===== config.mk =====
export PLATFORM = asap7
export DESIGN_NAME = pool_bin
export DESIGN_NICKNAME = d
export VERILOG_FILES = /design/src/rtl/pool_bin.sv
export SDC_FILE = /design/constraint.sdc
export NUM_CORES = 1
export LEC_CHECK = 0
export ABC_AREA = 1
export BUFFER_PORTS_ARGS = -buffer_cell BUFx2_ASAP7_75t_R
export CAP_MARGIN = 15
export CORE_MARGIN = 1.5
export CORE_UTILIZATION = 58
export CORNER = WC
export DETAILED_ROUTE_END_ITERATION = 16
export PLACE_DENSITY_LB_ADDON = 0.05
export REMOVE_ABC_BUFFERS = 1
export SETUP_SLACK_MARGIN = 5.0
export SYNTH_ARGS = -nofsm -noshare
export SYNTH_HDL_FRONTEND = slang
export SYNTH_SLANG_ARGS = --single-unit

===== constraint.sdc =====
# times in ps, capacitances in fF
create_clock -name clk -period 2100 [get_ports clk]
set_input_delay 630 -clock clk [delete_from_list [all_inputs] [get_ports clk]]
set_output_delay 630 -clock clk [all_outputs]
set_load 1 [all_outputs]

===== src/rtl/pool_bin.sv =====
// 2x2 stride-2 max-pool plus binarize of the raster conv result stream (24x24 or 8x8 maps).
// Latency: pooled result registered one cycle after the odd-row/odd-col input.
// No backpressure: input stalls only via ivalid gaps, downstream must take every ovalid pulse.
module pool_bin #(
    parameter int DW = 32,
    parameter int W0 = 24,
    parameter int W1 = 8
) (
    input  logic          clk,
    input  logic          rstn,
    input  logic          state,
    input  logic [DW-1:0] din,
    input  logic          ivalid,
    input  logic          idone,
    input  logic [DW-1:0] thresh,
    output logic [DW-1:0] dout,
    output logic          dout_bit,
    output logic          ovalid,
    output logic          done,
    output logic          err
);

    localparam int LBD = W0 / 2;
    localparam int LBW = $clog2(LBD);

    // Raster position of the next incoming pixel and the layer latched at frame start
    logic [4:0]    col;
    logic [4:0]    row;
    logic          lstate;

    // Left pixel of the current horizontal pair, and one line of pair maxima
    logic [DW-1:0] hreg;
    logic [DW-1:0] lb [LBD];

    logic          frame_start;
    logic          cur_state;
    logic [4:0]    last_idx;
    logic          col_last;
    logic          row_last;
    logic          bad_done;
    logic          accept;
    logic          emit;
    logic [LBW-1:0] lb_idx;
    logic [DW-1:0] lb_rd;
    logic [DW-1:0] pm;
    logic [DW-1:0] res;

    // Position decode; the first pixel of a frame already uses the live state input
    always_comb begin
        frame_start = (col == 5'd0) && (row == 5'd0);
        cur_state   = frame_start ? state : lstate;
        last_idx    = cur_state ? 5'(W1 - 1) : 5'(W0 - 1);
        col_last    = (col == last_idx);
        row_last    = (row == last_idx);
        // A frame-end marker anywhere but the last pixel discards the frame
        bad_done    = ivalid && idone && !(col_last && row_last);
        accept      = ivalid && !bad_done;
        emit        = accept && row[0] && col[0];
        lb_idx      = col[LBW:1];
    end

    // Signed pair max and 2x2 block max
    always_comb begin
        lb_rd = lb[lb_idx];
        pm    = ($signed(din) > $signed(hreg)) ? din : hreg;
        res   = ($signed(lb_rd) > $signed(pm)) ? lb_rd : pm;
    end

    // Raster counters, layer latch and sticky framing error
    always_ff @(posedge clk or negedge rstn) begin
        if (!rstn) begin
            col    <= 5'd0;
            row    <= 5'd0;
            lstate <= 1'b0;
            err    <= 1'b0;
        end else if (ivalid) begin
            if (bad_done) begin
                err <= 1'b1;
                col <= 5'd0;
                row <= 5'd0;
            end else begin
                if (frame_start) begin
                    lstate <= state;
                end
                if (col_last) begin
                    col <= 5'd0;
                    row <= row_last ? 5'd0 : row + 5'd1;
                end else begin
                    col <= col + 5'd1;
                end
            end
        end
    end

    // Hold even-column pixels; even rows store pair maxima into the line buffer
    always_ff @(posedge clk or negedge rstn) begin
        if (!rstn) begin
            hreg <= '0;
            for (int i = 0; i < LBD; i++) begin
                lb[i] <= '0;
            end
        end else if (accept) begin
            if (!col[0]) begin
                hreg <= din;
            end else if (!row[0]) begin
                lb[lb_idx] <= pm;
            end
        end
    end

    // Registered pooled output; data holds between single-cycle valid pulses
    always_ff @(posedge clk or negedge rstn) begin
        if (!rstn) begin
            dout     <= '0;
            dout_bit <= 1'b0;
            ovalid   <= 1'b0;
            done     <= 1'b0;
        end else begin
            ovalid <= emit;
            done   <= emit && col_last && row_last;
            if (emit) begin
                dout     <= res;
                dout_bit <= ($signed(res) >= $signed(thresh));
            end
        end
    end

endmodule


Word level (Yosys, flattened, before mapping)
Index checks and enable logic that the tools add are counted.
{"block": "totals", "regBits": 463, "latch_bits": 0, "ram_bits": 0, "mem_bits_ro": 0, "inputBits": 69, "output_inout_bits": 36, "wordCells": 69, "memories": 0}
{"block": "classes", "n_addsub": 2, "multipliers": 0, "div": 0, "order_cmp": 5, "eq_ne": 2, "shift": 0, "n_mux": 15, "bitwise_logic": 4, "reduce_logical": 20}
{"operator": "$bwmux W384", "count": 1}
{"operator": "$mux W32", "count": 5}
{"operator": "$bmux W32 S4", "count": 1}
{"operator": "$demux W32 S4", "count": 1}
{"operator": "$gt A32 B32 Y1", "count": 2}
{"operator": "$ge A32 B32 Y1", "count": 1}
{"operator": "$mux W5", "count": 6}
{"operator": "$add A5 B1 Y5 const B", "count": 2}
{"operator": "$eq A5 B5 Y1", "count": 2}
{"operator": "$logic_and A1 B1 Y1", "count": 10}
{"operator": "$logic_not A5 Y1", "count": 2}
{"operator": "$reduce_and A2 Y1", "count": 4}
{"operator": "$ge A5 B5 Y1 const B", "count": 1}
{"operator": "$lt A5 B1 Y1 const B", "count": 1}
{"operator": "$not A4 Y5", "count": 1}
{"operator": "$not A1 Y1", "count": 3}
{"operator": "$reduce_and A3 Y1", "count": 1}
{"operator": "$logic_not A1 Y1", "count": 2}
{"operator": "$reduce_bool A2 Y1", "count": 1}
{"operator": "$mux W1", "count": 1}

Longest topological paths before layout
Gate-level depths: netlist of the first run.
{"block": "logic_depth", "word_depth": 14, "mapped_depth": 33, "mapped_depth_nobuf": 31}

Worst setup path before layout of the first run
No wires, ideal clock.
{"block": "synth_timing", "kind": "input -> register", "startpoint": "in din[30]", "endpoint": "reg dout_bit", "setup_time_ps": 36.6, "t_arrival_ps": 1561.7, "required_time_ps": 2063.4, "setup_slack_ps": 501.7, "stages": 31, "path_buffers": 4, "cell_sequence": "BUFx3 > XOR2x2 > NAND2x1 > NOR2x1 > AND2x2 > NAND2x1 > OAI21x1 > AOI21x1 > BUFx4f > NAND2x1 > AOI21x1 > NOR2x1 > NAND2x1 > NOR2x1 > NAND2x1 > INVx2 > NAND2x1 > OAI21x1 > BUFx4f > AOI21x1 > BUFx6f > NAND2x2 > AOI21x1 > NOR2x1 > NOR2x1 > NAND2x1 > NOR2x1 > INVx1 > OAI21x1 > OAI21x1 > AOI21x1"}
{"block": "synth_via", "elab_chain_cells": 5}
{"item": "start, declared", "line": "12", "text": "input logic [DW-1:0] din,"}
{"item": "$gt A32 B32 Y1", "line": "65", "text": "pm = ($signed(din) > $signed(hreg)) ? din : hreg;"}
{"item": "$mux W32 *", "line": "65"}
{"item": "$gt A32 B32 Y1", "line": "66", "text": "res = ($signed(lb_rd) > $signed(pm)) ? lb_rd : pm;"}
{"item": "$mux W32 *", "line": "66"}
{"item": "$ge A32 B32 Y1 *", "line": "123", "text": "dout_bit <= ($signed(res) >= $signed(thresh));"}
{"item": "end signal, assigned", "line": "123"}
{"item": "end, declared", "line": "17", "text": "output logic dout_bit,"}
Mark *: on every way between the ends. The rest lies on a longest branch, timed or not.
A chain may end at the register's enable or synchronous reset.

Worst setup path after layout of the first run
{"block": "layout_timing", "startpoint": "in din[21]", "endpoint": "reg dout_bit"}
The elaborated chain is that of the path after synthesis.

==> results of run 1 <==
[flip-flops by register name (all words and copies together) (netlist names), 5 cells and up]
signal,flops
dout,32
row,5
hreg,32
lb,384
col,5
[worst min path at each step]
stage	to	slack [ps]	depth (start not counted)	from
after detailed placement	lstate	83	1	lstate
after global routing	lstate	84	1	lstate
after floorplan	err	78	1	err
after CTS	lstate	83	1	lstate
after global placement	lstate	83	1	lstate
final	lstate	82	1	lstate
[routing by layer]
metal | wire [µm] | share of wire, %
M7 | 0 | 0
M6 | 0 | 0
M5 | 208 | 2.1
M4 | 1380 | 14
M3 | 4860 | 48
M2 | 3610 | 36
[stage by stage]
| step | utilization (%) | setup WS [ps] | power (µW) |
|---|---|---|---|
| 6_report | 63.5 | 332 | 1030 |
| 5_1_grt | 63.5 | 288 | 1070 |
| 4_1_cts | 63.5 | 341 | 1030 |
| 3_5_place_dp | 61.9 | 197 | 868 |
| 3_3_place_gp | 61.9 | 216 | 858 |
| 2_1_floorplan | - | -339 | 813 |
[logic make-up after synthesis]
group | after synthesis | share of synthesized area, %
flops | 463 | 41.3
xor+xnor | 56 | 2.12
buf+inv | 649 | 8.45
fa+ha+maj | 11 | 0.340
simple gates | 1077 | 22.7
other cells | 1 | 0.0103
compound gates | 999 | 25.0
[cells in the mapped netlist, types with 32 or more instances]
| library cell | n | area (µm²) |
|---|---|---|
| OA21x2 | 98 | 10.0 |
| AOI21x1 | 137 | 16.0 |
| AO22x1 | 73 | 9.58 |
| AND3x1 | 203 | 17.8 |
| XOR2x2 | 43 | 6.90 |
| OAI21x1 | 104 | 12.1 |
| AO21x1 | 464 | 40.6 |
| NOR2x1 | 444 | 38.8 |
| BUFx2 | 210 | 15.3 |
| OAI22x1 | 116 | 16.9 |
| NAND2x1 | 341 | 29.8 |
| INVx1 | 414 | 18.1 |
| DFFASRHQNx1 | 463 | 176 |
| AND2x2 | 32 | 2.80 |
[cell type report]
cell class / instances / area share [%]
multi-input combinational: 2143 / 46.5
sequential: 463 / 38.3
tie: 463 / 4.42
inverter: 415 / 4.01
timing repair buffer: 150 / 2.60
clock buffer: 40 / 2.31
tap: 248 / 1.58
clock inverter: 11 / 0.274
[power by group]
| part | leakage [µW] | internal (µW) | switching, µW |
|---|---|---|---|
| Sequential | 1.14 | 238 | 34.0 |
| Clock | 0.245 | 85.5 | 74.8 |
| Combinational | 2.95 | 223 | 372 |
==> impl_metrics.tcl, run 1 <==
set metrics [dict create \
    status "finished, final reports clean" \
    nets 3733 \
    dieArea_um2 903 \
    required_ps 2203 \
    synthCells 3256 \
    post_drt_wl_per_cell_um 2.56 \
    rsz0062_at_grt "false" \
    initial_core_util_pct 58.8 \
    r2r_end "dout_bit" \
    drive_gt1_share_pct 11.2 \
    cts_buffers 28 \
    fin_setup_tns_ps 0 \
    cts_sinks 463 \
    worst-path-buf-inv 5 \
    wl_um 10100 \
    hold_ws_ps 82.3 \
    fin_area_um2 458 \
    placedCellCount 3882 \
    drc 0 \
    clk_pin_slew_ps 24 \
    syn-cell-area_um2 425 \
    path_class "input pin to flip-flop" \
    postRouteAntennaNets 0 \
    grt-busiest-layer "M2" \
    syn2layout_area_growth_pct 7.94 \
    track_usage_pct 13.1 \
    slew_headroom_pct 14.4 \
    async_reset_ff_share_pct 100 \
    die-width_um 30.1 \
    mostFrequentLayoutCells "AO21x1, DFFASRHQNx1, TIEHIx1" \
    crit_start "din[21]" \
    hold_violations 0 \
    coreArea_um2 722 \
    vias_per_cell 7.81 \
    overflow 0 \
    grt_max_degree 83 \
    start_kind "input pin" \
    fin_crit_sh_pct 84.2 \
    cts_max_path_buffers 3 \
    vias 30700 \
    cts_htree_levels 1 \
    grt_pass1_vias 27700 \
    rrSetupSlack_ps 613 \
    reg2reg_from "col[1]" \
    cts-root-buf "BUFx8" \
    fillCellCount 3894 \
    use_m2_pct 33.1 \
    crit_arrival_ps 1871 \
    final-max-slew-violation-count 0 \
    hold_class "flip-flop to flip-flop" \
    rows 99 \
    period_minus_slack_ps 1768 \
    final-seq-area_um2 176 \
    vdd_ir_drop_max_mv 2.08 \
    finalWeightedCongestion 0.596 \
    postCtsResizedCells 0 \
    globalRoutem3Util_pct 26.3 \
    yosys_warnings 1 \
    clk_latency_ps 148 \
    first_pass_iters 4 \
    synth.yosys.seq_area_share_pct 41.3 \
    synth_cell_types 32 \
    synth-main-ff-cell "DFFASRHQNx1" \
    drt_iter0_drc 829 \
    cp_max_fo 29 \
    cts_tree "built" \
    finalClockSkew_ps 17.8 \
    tightestPinTransition_ps 274 \
    grt_pass1_wl_um 15300 \
    crit_family "simple AND/OR/NAND/NOR gates" \
    ctsHoldBuffers 0 \
    dpl-instance-area_um2 446 \
    final_common_cell "AO21x1" \
    crit_path_top_delay_cell "BUFx3" \
    yosys_register_bits 463 \
    synth_area_per_cell_um2 0.130 \
    fmax_mhz 566 \
    endpoint "dout_bit" \
    port_buffers 104 \
    top_level_ports 105 \
    grtUsagem4_pct 2.85 \
    die_height_um 30.1 \
    finalNonFillerCells 3933 \
    p_leak_uw 4.34 \
    post-cts-setup-buffers 0 \
    slowest_delay_ps 120 \
    n_antenna_cell 0 \
    cap_violations 0 \
    hpwl_um 6670 \
    reg2reg_depth 28 \
    crit_cells 30 \
    cp_common_cell "NAND2x1" \
    setup_viol_count_final 0 \
    cp-end-kind "flip-flop" \
    multi_input_area_um2 213 \
    power_density_nw_per_um2 2250 \
]
No activity file was read; power rests on OpenSTA's default activity.
==> run 2, diff against run 1 <==
Clock period 2100 ps to 1700 ps, I/O delays scaled along.
==> run 2 against run 1 <==
  * Sequential share of layout area down 0.067 points
  * Sequential power is 23% higher
  * Final area grew 0.18%
  * Critical endpoint unchanged
==> impl_metrics.tcl, run 2 (synthesis gave the netlist of run 1 again) <==
set metrics [dict create \
    final-max-slew-violation-count 0 \
    start_kind "input pin" \
    cts-root-buf "BUFx8" \
    die_height_um 30.1 \
    wl_um 10200 \
    cts_sinks 463 \
    first_pass_iters 4 \
    track_usage_pct 13.1 \
    initial_core_util_pct 58.8 \
    crit_arrival_ps 1635 \
    fillCellCount 3918 \
    ctsHoldBuffers 0 \
    status "finished, final reports clean" \
    drive_gt1_share_pct 11.4 \
    postCtsResizedCells 0 \
    final-seq-area_um2 176 \
    hold_class "flip-flop to flip-flop" \
    reg2reg_from "col[1]" \
    crit_path_top_delay_cell "BUFx3" \
    multi_input_area_um2 213 \
    grt_max_degree 79 \
    setup_viol_count_final 0 \
    drt_iter0_drc 711 \
    r2r_end "dout_bit" \
    hpwl_um 6570 \
    period_minus_slack_ps 1509 \
    cts_max_path_buffers 3 \
    fin_crit_sh_pct 88.8 \
    hold_ws_ps 83.4 \
    vias 30800 \
    n_antenna_cell 0 \
    cts_buffers 28 \
    coreArea_um2 722 \
    rrSetupSlack_ps 281 \
    vias_per_cell 7.83 \
    reg_top3 "lb: 384 flops, dout: 32 flops, hreg: 32 flops" \
    clk_pin_slew_ps 25 \
    post-cts-setup-buffers 0 \
    cts_htree_levels 1 \
    tightestPinTransition_ps 284 \
    top_level_ports 105 \
    fmax_mhz 663 \
    hold_path_depth 1 \
    overflow 0 \
    dieArea_um2 903 \
    finalWeightedCongestion 0.591 \
    largest_reg_flops 384 \
    p_leak_uw 4.35 \
    min_to "err" \
    postRouteAntennaNets 0 \
    cp_common_cell "NAND2x1" \
    grt_pass1_wl_um 15400 \
    cp-end-kind "flip-flop" \
    fin_setup_tns_ps 0 \
    rows 99 \
    grt_pass1_vias 27400 \
    vdd_ir_drop_max_mv 2.44 \
    power_density_nw_per_um2 2770 \
    reg2reg_depth 29 \
    hp-start "err" \
    path_class "input pin to flip-flop" \
    syn2layout_area_growth_pct 8.13 \
    final_common_cell "AO21x1" \
    cts_tree "built" \
    slowest_delay_ps 92 \
    post_drt_wl_per_cell_um 2.58 \
    drc 0 \
    clk_latency_ps 148 \
    slew_headroom_pct 11.2 \
    hold_violations 0 \
    port_buffers 104 \
    cp_max_fo 29 \
    die-width_um 30.1 \
    nets 3738 \
    rsz0062_at_grt "false" \
    finalClockSkew_ps 17.5 \
    cap_violations 0 \
    required_ps 1826 \
    mostFrequentLayoutCells "AO21x1, DFFASRHQNx1, TIEHIx1" \
    regMostFlops "lb" \
]
-- run 2: layout make-up --
class	count	area share (%)
Multi-Input combinational cell	2143	46.4
Clock inverter	11	0.321
Inverter	415	4.00
Tie cell	463	4.41
Clock buffer	40	2.28
Timing Repair Buffer	155	2.75
Tap cell	248	1.58
Sequential cell	463	38.2
-- run 2: worst max path at each step --
stage / from / endpoint / slack [ps] / cells past startpoint
5_1_grt: din[21] / dout_bit / 156 / 32
6_report: din[21] / dout_bit / 191 / 32
3_5_place_dp: din[21] / dout_bit / 75 / 32
3_3_place_gp: din[21] / dout_bit / 92 / 32
2_1_floorplan: din[22] / dout_bit / -619 / 27
4_1_cts: din[21] / dout_bit / 215 / 32
-- run 2: routing by layer --
metal	track usage (%)	wire length (µm)	vias up
M7	0	0	-
M1	-	-	11000
M5	1.67	195	0
M6	0	0	0
M4	2.40	1360	180
M2	33.9	3710	17300
M3	26.5	4890	2378
-- run 2: critical path, delay by kind of cell --
kind                      cells  cell delay [ps]
AOI/OAI and AO/OA             8              217
xor gates and xnor gates      1               45
buffers and inverters         6              266
and+or+nand+nor              17              559
-- run 2: through the flow --
stage | worst slack [ps] | instance area [µm²] | instances | total power [µW] | utilization [%]
floorplan | -619 | 427 | 3484 | 1000 | -
global placement | 92.2 | 447 | 3887 | 1060 | 62.0
detailed placement | 74.6 | 447 | 3887 | 1070 | 62.0
CTS | 215 | 459 | 3938 | 1270 | 63.6
global route | 156 | 459 | 3938 | 1320 | 63.6
finish | 191 | 459 | 3938 | 1270 | 63.6
-- run 2: where the power goes --
group	internal [µW]	total, µW	switching [µW]
logic	275	739	461
clock network	104	197	92.4
registers	294	337	41.8
total	673	1270	595
==> run 3, diff against run 2 <==
Settings changed: ABC_AREA 1 to default, SLEW_MARGIN from default to 25.
Clock period 1700 ps to 1960 ps, I/O delays scaled along.
==> run 3 against run 2 <==
  * Non-clock buffer count up 36
  * Synthesized area is 1.1% lower
  * Via count increased by 1.1%
  * Critical path type unchanged
  * Largest cell class unchanged
==> impl_metrics.tcl, run 3 <==
set metrics [dict create \
    status "finished, final reports clean" \
    fin_crit_sh_pct 91.4 \
    grt_max_degree 85 \
    yosys_register_bits 463 \
    hpwl_um 6890 \
    rows 99 \
    synth.area.top_cells "DFFASRHQNx1, NAND2x1, OA21x2" \
    fin_area_um2 459 \
    finalNonFillerCells 3797 \
    reg2reg_depth 20 \
    first_pass_iters 4 \
    syn2layout_area_growth_pct 9.29 \
    vias_per_cell 8.21 \
    crit_arrival_ps 1892 \
    regMostFlops "lb" \
    ctsHoldBuffers 0 \
    n_antenna_cell 0 \
    final_common_cell "NAND2x1" \
    worst_slack_ps 168 \
    placedCellCount 3733 \
    drive_gt1_share_pct 29.5 \
    syn-cell-area_um2 420 \
    async_reset_ff_share_pct 100 \
    multi_input_area_um2 212 \
    r2r_end "dout_bit" \
    cap_violations 0 \
    hp-start "err" \
    fillCellCount 3898 \
    yosysTopAreaCellShare_pct 41.8 \
    cts_tree "built" \
    post_drt_wl_per_cell_um 2.73 \
    largest_reg_flops 384 \
    drt_iter0_drc 805 \
    tightestPinTransition_ps 235 \
    coreArea_um2 717 \
    synth_area_per_cell_um2 0.134 \
    top_level_ports 105 \
    yosys_warnings 1 \
    final-max-slew-violation-count 0 \
    finalClockSkew_ps 20.0 \
    vdd_ir_drop_max_mv 1.87 \
    cts-root-buf "BUFx8" \
    reg_top3 "lb: 384 flops, dout: 32 flops, hreg: 32 flops" \
    rrSetupSlack_ps 361 \
    mostFrequentLayoutCells "NAND2x1, DFFASRHQNx1, TIEHIx1" \
    clk_pin_slew_ps 24 \
    start_kind "input pin" \
    dpl-instance-area_um2 443 \
    dieArea_um2 894 \
    die_height_um 29.9 \
    overflow 0 \
    synth.yosys.seq_area_share_pct 41.8 \
    track_usage_pct 13.5 \
    postCtsResizedCells 0 \
    finalWeightedCongestion 0.604 \
    cts_max_path_buffers 3 \
    cts_buffers 28 \
    hold_class "flip-flop to flip-flop" \
    pre_cts_ws_ps 44.8 \
    synth_common_cells "NAND2x1, DFFASRHQNx1, OA21x2" \
    min_to "err" \
    initial_core_util_pct 58.5 \
    p_leak_uw 4.68 \
    port_buffers 104 \
    clk_latency_ps 150 \
    hold_violations 0 \
    nets 3596 \
    cp-end-kind "flip-flop" \
    rsz0062_at_grt "false" \
    die-width_um 29.9 \
    grt_pass1_wl_um 15600 \
    synth_cell_types 48 \
    synthCells 3123 \
    reg2reg_from "col[1]" \
    postRouteAntennaNets 0 \
    cts_htree_levels 1 \
    slew_headroom_pct 26.7 \
    grt_pass1_vias 27100 \
    post-synth-top-area-cell "DFFASRHQNx1" \
    path_class "input pin to flip-flop" \
    fmax_mhz 558 \
    cts_sinks 463 \
    required_ps 2060 \
    hold_path_depth 1 \
    yosysMostFrequentCell "NAND2x1" \
    vias 31200 \
    post-cts-setup-buffers 0 \
    synth-main-ff-cell "DFFASRHQNx1" \
    final-seq-area_um2 176 \
    power_density_nw_per_um2 2500 \
    drc 0 \
    period_minus_slack_ps 1792 \
    cp_max_fo 31 \
    wl_um 10400 \
    setup_viol_count_final 0 \
]
[run 3: layout make-up]
type	instances	area share, %
Multi-Input combinational cell	2112	46.2
Sequential cell	463	38.3
Tie cell	463	4.41
Timing Repair Buffer	191	4.36
Inverter	268	2.57
Clock buffer	41	2.38
Tap cell	248	1.58
Clock inverter	11	0.270
[run 3: critical path: stages]
cell	delay [ps]
BUFx2	37
XOR2x2	58
AND4x1	59
AND5x2	58
AND4x2	63
AO211x2	81
BUFx3	93
AOI21x1	31
OR4x1	61
OR5x1	67
OR4x1	75
OR4x1	81
AND2x4	57
NAND2x2	72
BUFx3	79
AO21x1	60
XNOR2x2	62
OR4x1	61
OA31x2	45
AO21x1	38
AO31x2	32
AOI221x1	22
[run 3: kinds of logic after synthesis]
group / count (synthesis) / share of synthesized area [%]
other: 1 / 0.0104
buffers and inverters: 547 / 7.72
AND/OR/NAND/NOR: 1055 / 22.7
AO/OA/AOI/OAI: 983 / 25.0
adder cells (fa/ha/maj): 17 / 0.531
flip-flops: 463 / 41.8
XOR/XNOR: 57 / 2.19
[run 3: how the worst max path moves through the flow]
| stage | end | depth (start not counted) | from | slack, ps |
|---|---|---|---|---|
| detailed placement | dout_bit | 22 | din[29] | 45 |
| CTS | dout_bit | 22 | din[29] | 190 |
| global placement | dout_bit | 22 | din[29] | 60 |
| finish | dout_bit | 22 | din[29] | 168 |
| global route | dout_bit | 22 | din[29] | 152 |
| floorplan | dout_bit | 16 | col[2] | -2332 |
[run 3: metrics by stage]
| stage | setup TNS (ps) | util, % | hold slack, ps | power (µW) |
|---|---|---|---|---|
| floorplan | -630471 | - | 78.2 | 903 |
| global placement | 0 | 61.4 | 82.0 | 953 |
| detailed placement | 0 | 61.8 | 83.0 | 963 |
| finish | 0 | 64.0 | 82.9 | 1150 |
| global route | 0 | 64.0 | 84.8 | 1180 |
| CTS | 0 | 63.5 | 82.9 | 1140 |
[run 3: per-layer routing]
metal  GRT usage (%)  wire length [µm]  vias to the layer above
M4              3.64              1490                      188
M2              33.1              3590                    17700
M3              27.2              5010                     2333
M7                 0                 0                        -
M5              2.33               290                        4
M1                 -                 -                    10900
M6                 0                 9                        0
[run 3: power breakdown]
| group | internal [µW] | switching [µW] | total [µW] |
|---|---|---|---|
| Sequential | 292 | 47.3 | 340 |
| Clock | 94.0 | 80.1 | 174 |
| Combinational | 308 | 322 | 633 |
| Total | 694 | 449 | 1150 |
